### src/rtl/stream_fifo.sv
// Synchronous first-word-fall-through ready/valid FIFO sitting behind the UART receiver.
// Words are written into a register array and shown on the output port in arrival order.
module stream_fifo #(
  parameter int N     = 8,
  parameter int DEPTH = 16
) (
  input  logic                       clk,
  input  logic                       rst,
  input  logic [N-1:0]               in_data,
  input  logic                       in_valid,
  output logic                       in_ready,
  output logic [N-1:0]               out_data,
  output logic                       out_valid,
  input  logic                       out_ready,
  output logic [$clog2(DEPTH+1)-1:0] level
);

  localparam int AW = $clog2(DEPTH);
  localparam int LW = $clog2(DEPTH+1);

  logic [N-1:0]  mem [DEPTH];
  logic [AW-1:0] wr_ptr;
  logic [AW-1:0] rd_ptr;
  logic          full;
  logic          empty;
  logic          push;
  logic          pop;

  assign empty = (level == '0);
  assign full  = (level == LW'(DEPTH));

  // Handshake flags depend only on registers and rst, never on the opposite port.
  assign in_ready  = !full && !rst;
  assign out_valid = !empty;
  assign out_data  = mem[rd_ptr];

  assign push = in_valid && in_ready;
  assign pop  = out_valid && out_ready;

  always_ff @(posedge clk) begin
    if (rst) begin
      wr_ptr <= '0;
      rd_ptr <= '0;
      level  <= '0;
    end else begin
      if (push) wr_ptr <= wr_ptr + AW'(1);
      if (pop)  rd_ptr <= rd_ptr + AW'(1);
      case ({push, pop})
        2'b10:   level <= level + LW'(1);
        2'b01:   level <= level - LW'(1);
        default: level <= level;
      endcase
    end
  end

  // Storage is deliberately left out of reset; push already implies rst is low.
  always_ff @(posedge clk) begin
    if (push) mem[wr_ptr] <= in_data;
  end

endmodule

### config.mk
export PLATFORM = asap7
export DESIGN_NAME = stream_fifo
export DESIGN_NICKNAME = d
export VERILOG_FILES = /design/src/rtl/stream_fifo.sv
export SDC_FILE = /design/constraint.sdc
export NUM_CORES = 1
export LEC_CHECK = 0
export BUFFER_PORTS_ARGS = -buffer_cell BUFx2_ASAP7_75t_R
export CORE_MARGIN = 1
export CORE_UTILIZATION = 35
export CORNER = BC
export CTS_CLUSTER_DIAMETER = 10
export DETAILED_ROUTE_END_ITERATION = 8
export PLACE_DENSITY = 0.5
export SKIP_LAST_GASP = 1
export SLEW_MARGIN = 20
export SYNTH_ARGS = -nofsm -noshare
export SYNTH_HDL_FRONTEND = slang
export SYNTH_SLANG_ARGS = --single-unit
### constraint.sdc
# times in ps, capacitances in fF
create_clock -name clk -period 343 [get_ports clk]
set_clock_uncertainty 15 [all_clocks]
set_input_delay 51.45 -clock clk [delete_from_list [all_inputs] [get_ports clk]]
set_output_delay 51.45 -clock clk [all_outputs]
set_load 3 [all_outputs]
==> key figures <==
Layout
  – Final core utilization: 37.8%
  – Layout Cells excl Fill: 926
  – FILL cells: 1,371
  – Number of diodes: 0
  – Fin nets: 804
  – Most common cell after layout, fill and taps aside: DFFHQNx1
  – Post-route cell area: 107 um2
  – Share of cells above drive strength 1: 26.8%
  – Area grow syn2layout: 5.94%
  – Most frequent cells in the layout: 144 x DFFHQNx1, 119 x NAND2x1, 95 x AO21x1

Clock tree
  – Clock Latency Late Sink: 63 ps
  – TritonCTS clock tree: done
  – Worst-case clock buffer depth: 2
  – H-Tree Depth: 4
  – Clk sink count: 145
  – Worst-path clk slew: 14 ps
  – Root buf cell: BUFx4
  – TritonCTS Buffers: 17

Status
  – Status: complete, no violations

Timing
  – Period minus WS final: 336 ps
  – Peak Freq: 2970 MHz
  – Slew Limit Fails: 0
  – Setup TNS: 0 ps
  – Slew HR: 57.5%
  – Tcrit/Tclk final: 98.0%
  – Measured slew at the worst slew-check pin: 136 ps
  – Endpoints failing hold: 0
  – Final setup fails: 0
  – Unrepaired setup endpoints after global routing: false
  – Setup WS post-layout: 6.72 ps

Global routing
  – GRT Total Usage: 7.27%
  – Global-route wire length before repair: 3280 um
  – Pin count of the biggest net entering global routing: 55
  – Gr ovfl total: 0
  – Vias in the first global route: 6,050

Yosys
  – Syn avg cell area: 0.126 um2
  – #FFs+latches synth: 145
  – Largest area contributor in the netlist: DFFHQNx1
  – Netlist cell types: 32
  – Yosys top cell area share: 41.8%
  – Synth Instances: 804
  – Syn Nets: 818
  – Synth top area cells: DFFHQNx1 42%, NAND2x1 10%, AO21x1 8.2%, OA211x2 6.7%, OA21x2 5.6%
  – Ys Warns: 1
  – Mapped Area: 101 um2
  – Post-synthesis sequential area ratio: 41.8%

Setup path
  – Reg2reg start: level[2]$_SDFFE_PP0P_
  – Crit-path leading delay family: compound AO/OA/AOI/OAI gates
  – Max stage delay on crit path: 47 ps
  – Setup crit end: out_data[6]
  – Max FO, Critical Path: 54
  – Crit path launch type: flip-flop
  – Critical Path AT: 270 ps
  – Crit. path cell count: 6
  – Worst setup EP type: output pin
  – Required time of the critical path: 277 ps
  – Critical path's slowest cell: OA211x2
  – Crit path kind: flip-flop to output pin
  – RR Endpoint: level[3]$_SDFFE_PP0P_
  – FF-to-FF setup slack: 47 ps
  – Critical-path cell list: BUFx6f, OA211x2, OR3x1, AND3x1, AO21x1, BUFx2
  – CP bufs+invs: 2
  – Worst Reg2Reg Path Length in Cells: 10

Run
  – Max Cap Viol: 0

Detailed routing
  – Final wirelength: 2130 um
  – Routed length per placed instance: 2.30 um
  – Post-route ant nets: 0
  – Drt drc: 0
  – First-pass detailed-route iteration total: 4
  – Routed vias/inst: 7.26
  – Initial drt markers: 170
  – Vias after detailed routing: 6,723

Floorplan
  – Chip Width: 19.0 um
  – Vert. Die Dim: 19.0 um
  – # IOs: 27
  – Core area: 284 um2
  – Number of cell rows: 62
  – Full die area: 361 um2
  – Initial Utilization: 35.7%

Place
  – DP HPWL: 1370 um
  – Area post-placement: 102 um2
  – Buffers on Ports: 26
  – GPL Wtd Cong: 0.545
  – Post-Place Setup Slack: 38.3 ps
  – Cells after DPL: 895

Pwr
  – PD cells: 21,100 nW/um2
  – Leak pwr: 70.1 nW
  – Worst vdd ir: 4350 uV

Worst hold path
  – Hold WC Path Type: input port to flip-flop
==> final cells by class <==
class / count / area (um2) / area share (%)
sequential: 145 / 42.3 / 39.5
clock buffer: 23 / 4.67 / 4.35
inverter: 79 / 3.53 / 3.29
clock inverter: 8 / 0.787 / 0.734
tap: 124 / 3.62 / 3.37
timing repair buffer: 34 / 2.71 / 2.53
multi-input combinational: 513 / 49.6 / 46.3
==> Yosys cell counts, drive strengths merged <==
| library cell | count |
|---|---|
| OA33 | 2 |
| AOI21 | 1 |
| AND3 | 18 |
| DFFHQN | 145 |
| AND4 | 25 |
| INV | 79 |
| OR5 | 2 |
| AO21 | 98 |
| AOI211 | 1 |
| NAND2 | 119 |
| OR4 | 6 |
| AO211 | 1 |
| OA211 | 58 |
| FA | 2 |
| BUF | 67 |
| OR2 | 10 |
| XOR2 | 1 |
| OR3 | 23 |
| OA21 | 56 |
| OAI21 | 17 |
| AND5 | 1 |
| NOR2 | 58 |
| AND2 | 8 |
| XNOR2 | 6 |
==> flip-flops by register name (all words and copies together) (netlist names), named ones only <==
signal / flops
rd_ptr: 4
mem: 128
level: 5
wr_ptr: 4
==> worst reg2reg max path: cells and delay by family (launching register included) <==
family,cells,stage delay (ps)
xor+xnor,1,21
flops,1,51
fa+ha+maj,2,49
buf+inv,1,15
simple gates,5,110
compound gates,1,29
==> worst min-delay path by stage <==
stage / startpoint / endpoint / depth (start not counted)
5_1_grt: in_data[4] / mem[3][4]$_DFFE_PP_ / 2
4_1_cts: in_data[2] / mem[2][2]$_DFFE_PP_ / 2
2_1_floorplan: mem[9][5]$_DFFE_PP_ / mem[9][5]$_DFFE_PP_ / 1
3_3_place_gp: mem[9][2]$_DFFE_PP_ / mem[9][2]$_DFFE_PP_ / 1
3_5_place_dp: mem[9][2]$_DFFE_PP_ / mem[9][2]$_DFFE_PP_ / 1
6_report: in_data[4] / mem[3][4]$_DFFE_PP_ / 2
==> where the power goes <==
part / internal (mW) / total, mW / switching, mW
registers: 0.776 / 0.847 / 0.0705
clock network: 0.394 / 0.673 / 0.279
logic: 0.384 / 0.738 / 0.354
==> metal layers <==
layer,wire (um),track usage [%],up-vias
M1,-,-,2657
M2,963,18.1,3732
M3,1010,14.1,305
M4,127,1.66,29
M5,30,1.57,0
M6,0,0,0
M7,0,0,-
==> cell families (layout without fill, tap and decap cells) <==
logic type	Yosys count	count (layout)	share of synthesized area, %
AOI/OAI and AO/OA	234	234	23.6
xor gates and xnor gates	7	7	1.11
adders and majority gates	2	2	0.403
buffers and inverters	146	144	9.21
DFF	145	145	41.8
and+or+nand+nor	270	270	23.9
==> per-stage QoR <==
stage                     hold slack, ps  power, mW
after floorplan                     20.3       1.50
after global placement              21.2       1.60
after detailed placement            21.3       1.61
after CTS                           7.84       2.27
after global routing                6.34       2.32
final                               6.67       2.26
==> what timing repair did <==
item	CTS	global route
setup buffers	0	0
resized for setup	1	4
pin swaps	0	0
setup endpoints to repair	8	7
hold buffers	0	0
endpoints found under the hold margin	0	0
(Power assumes the default switching activity.)
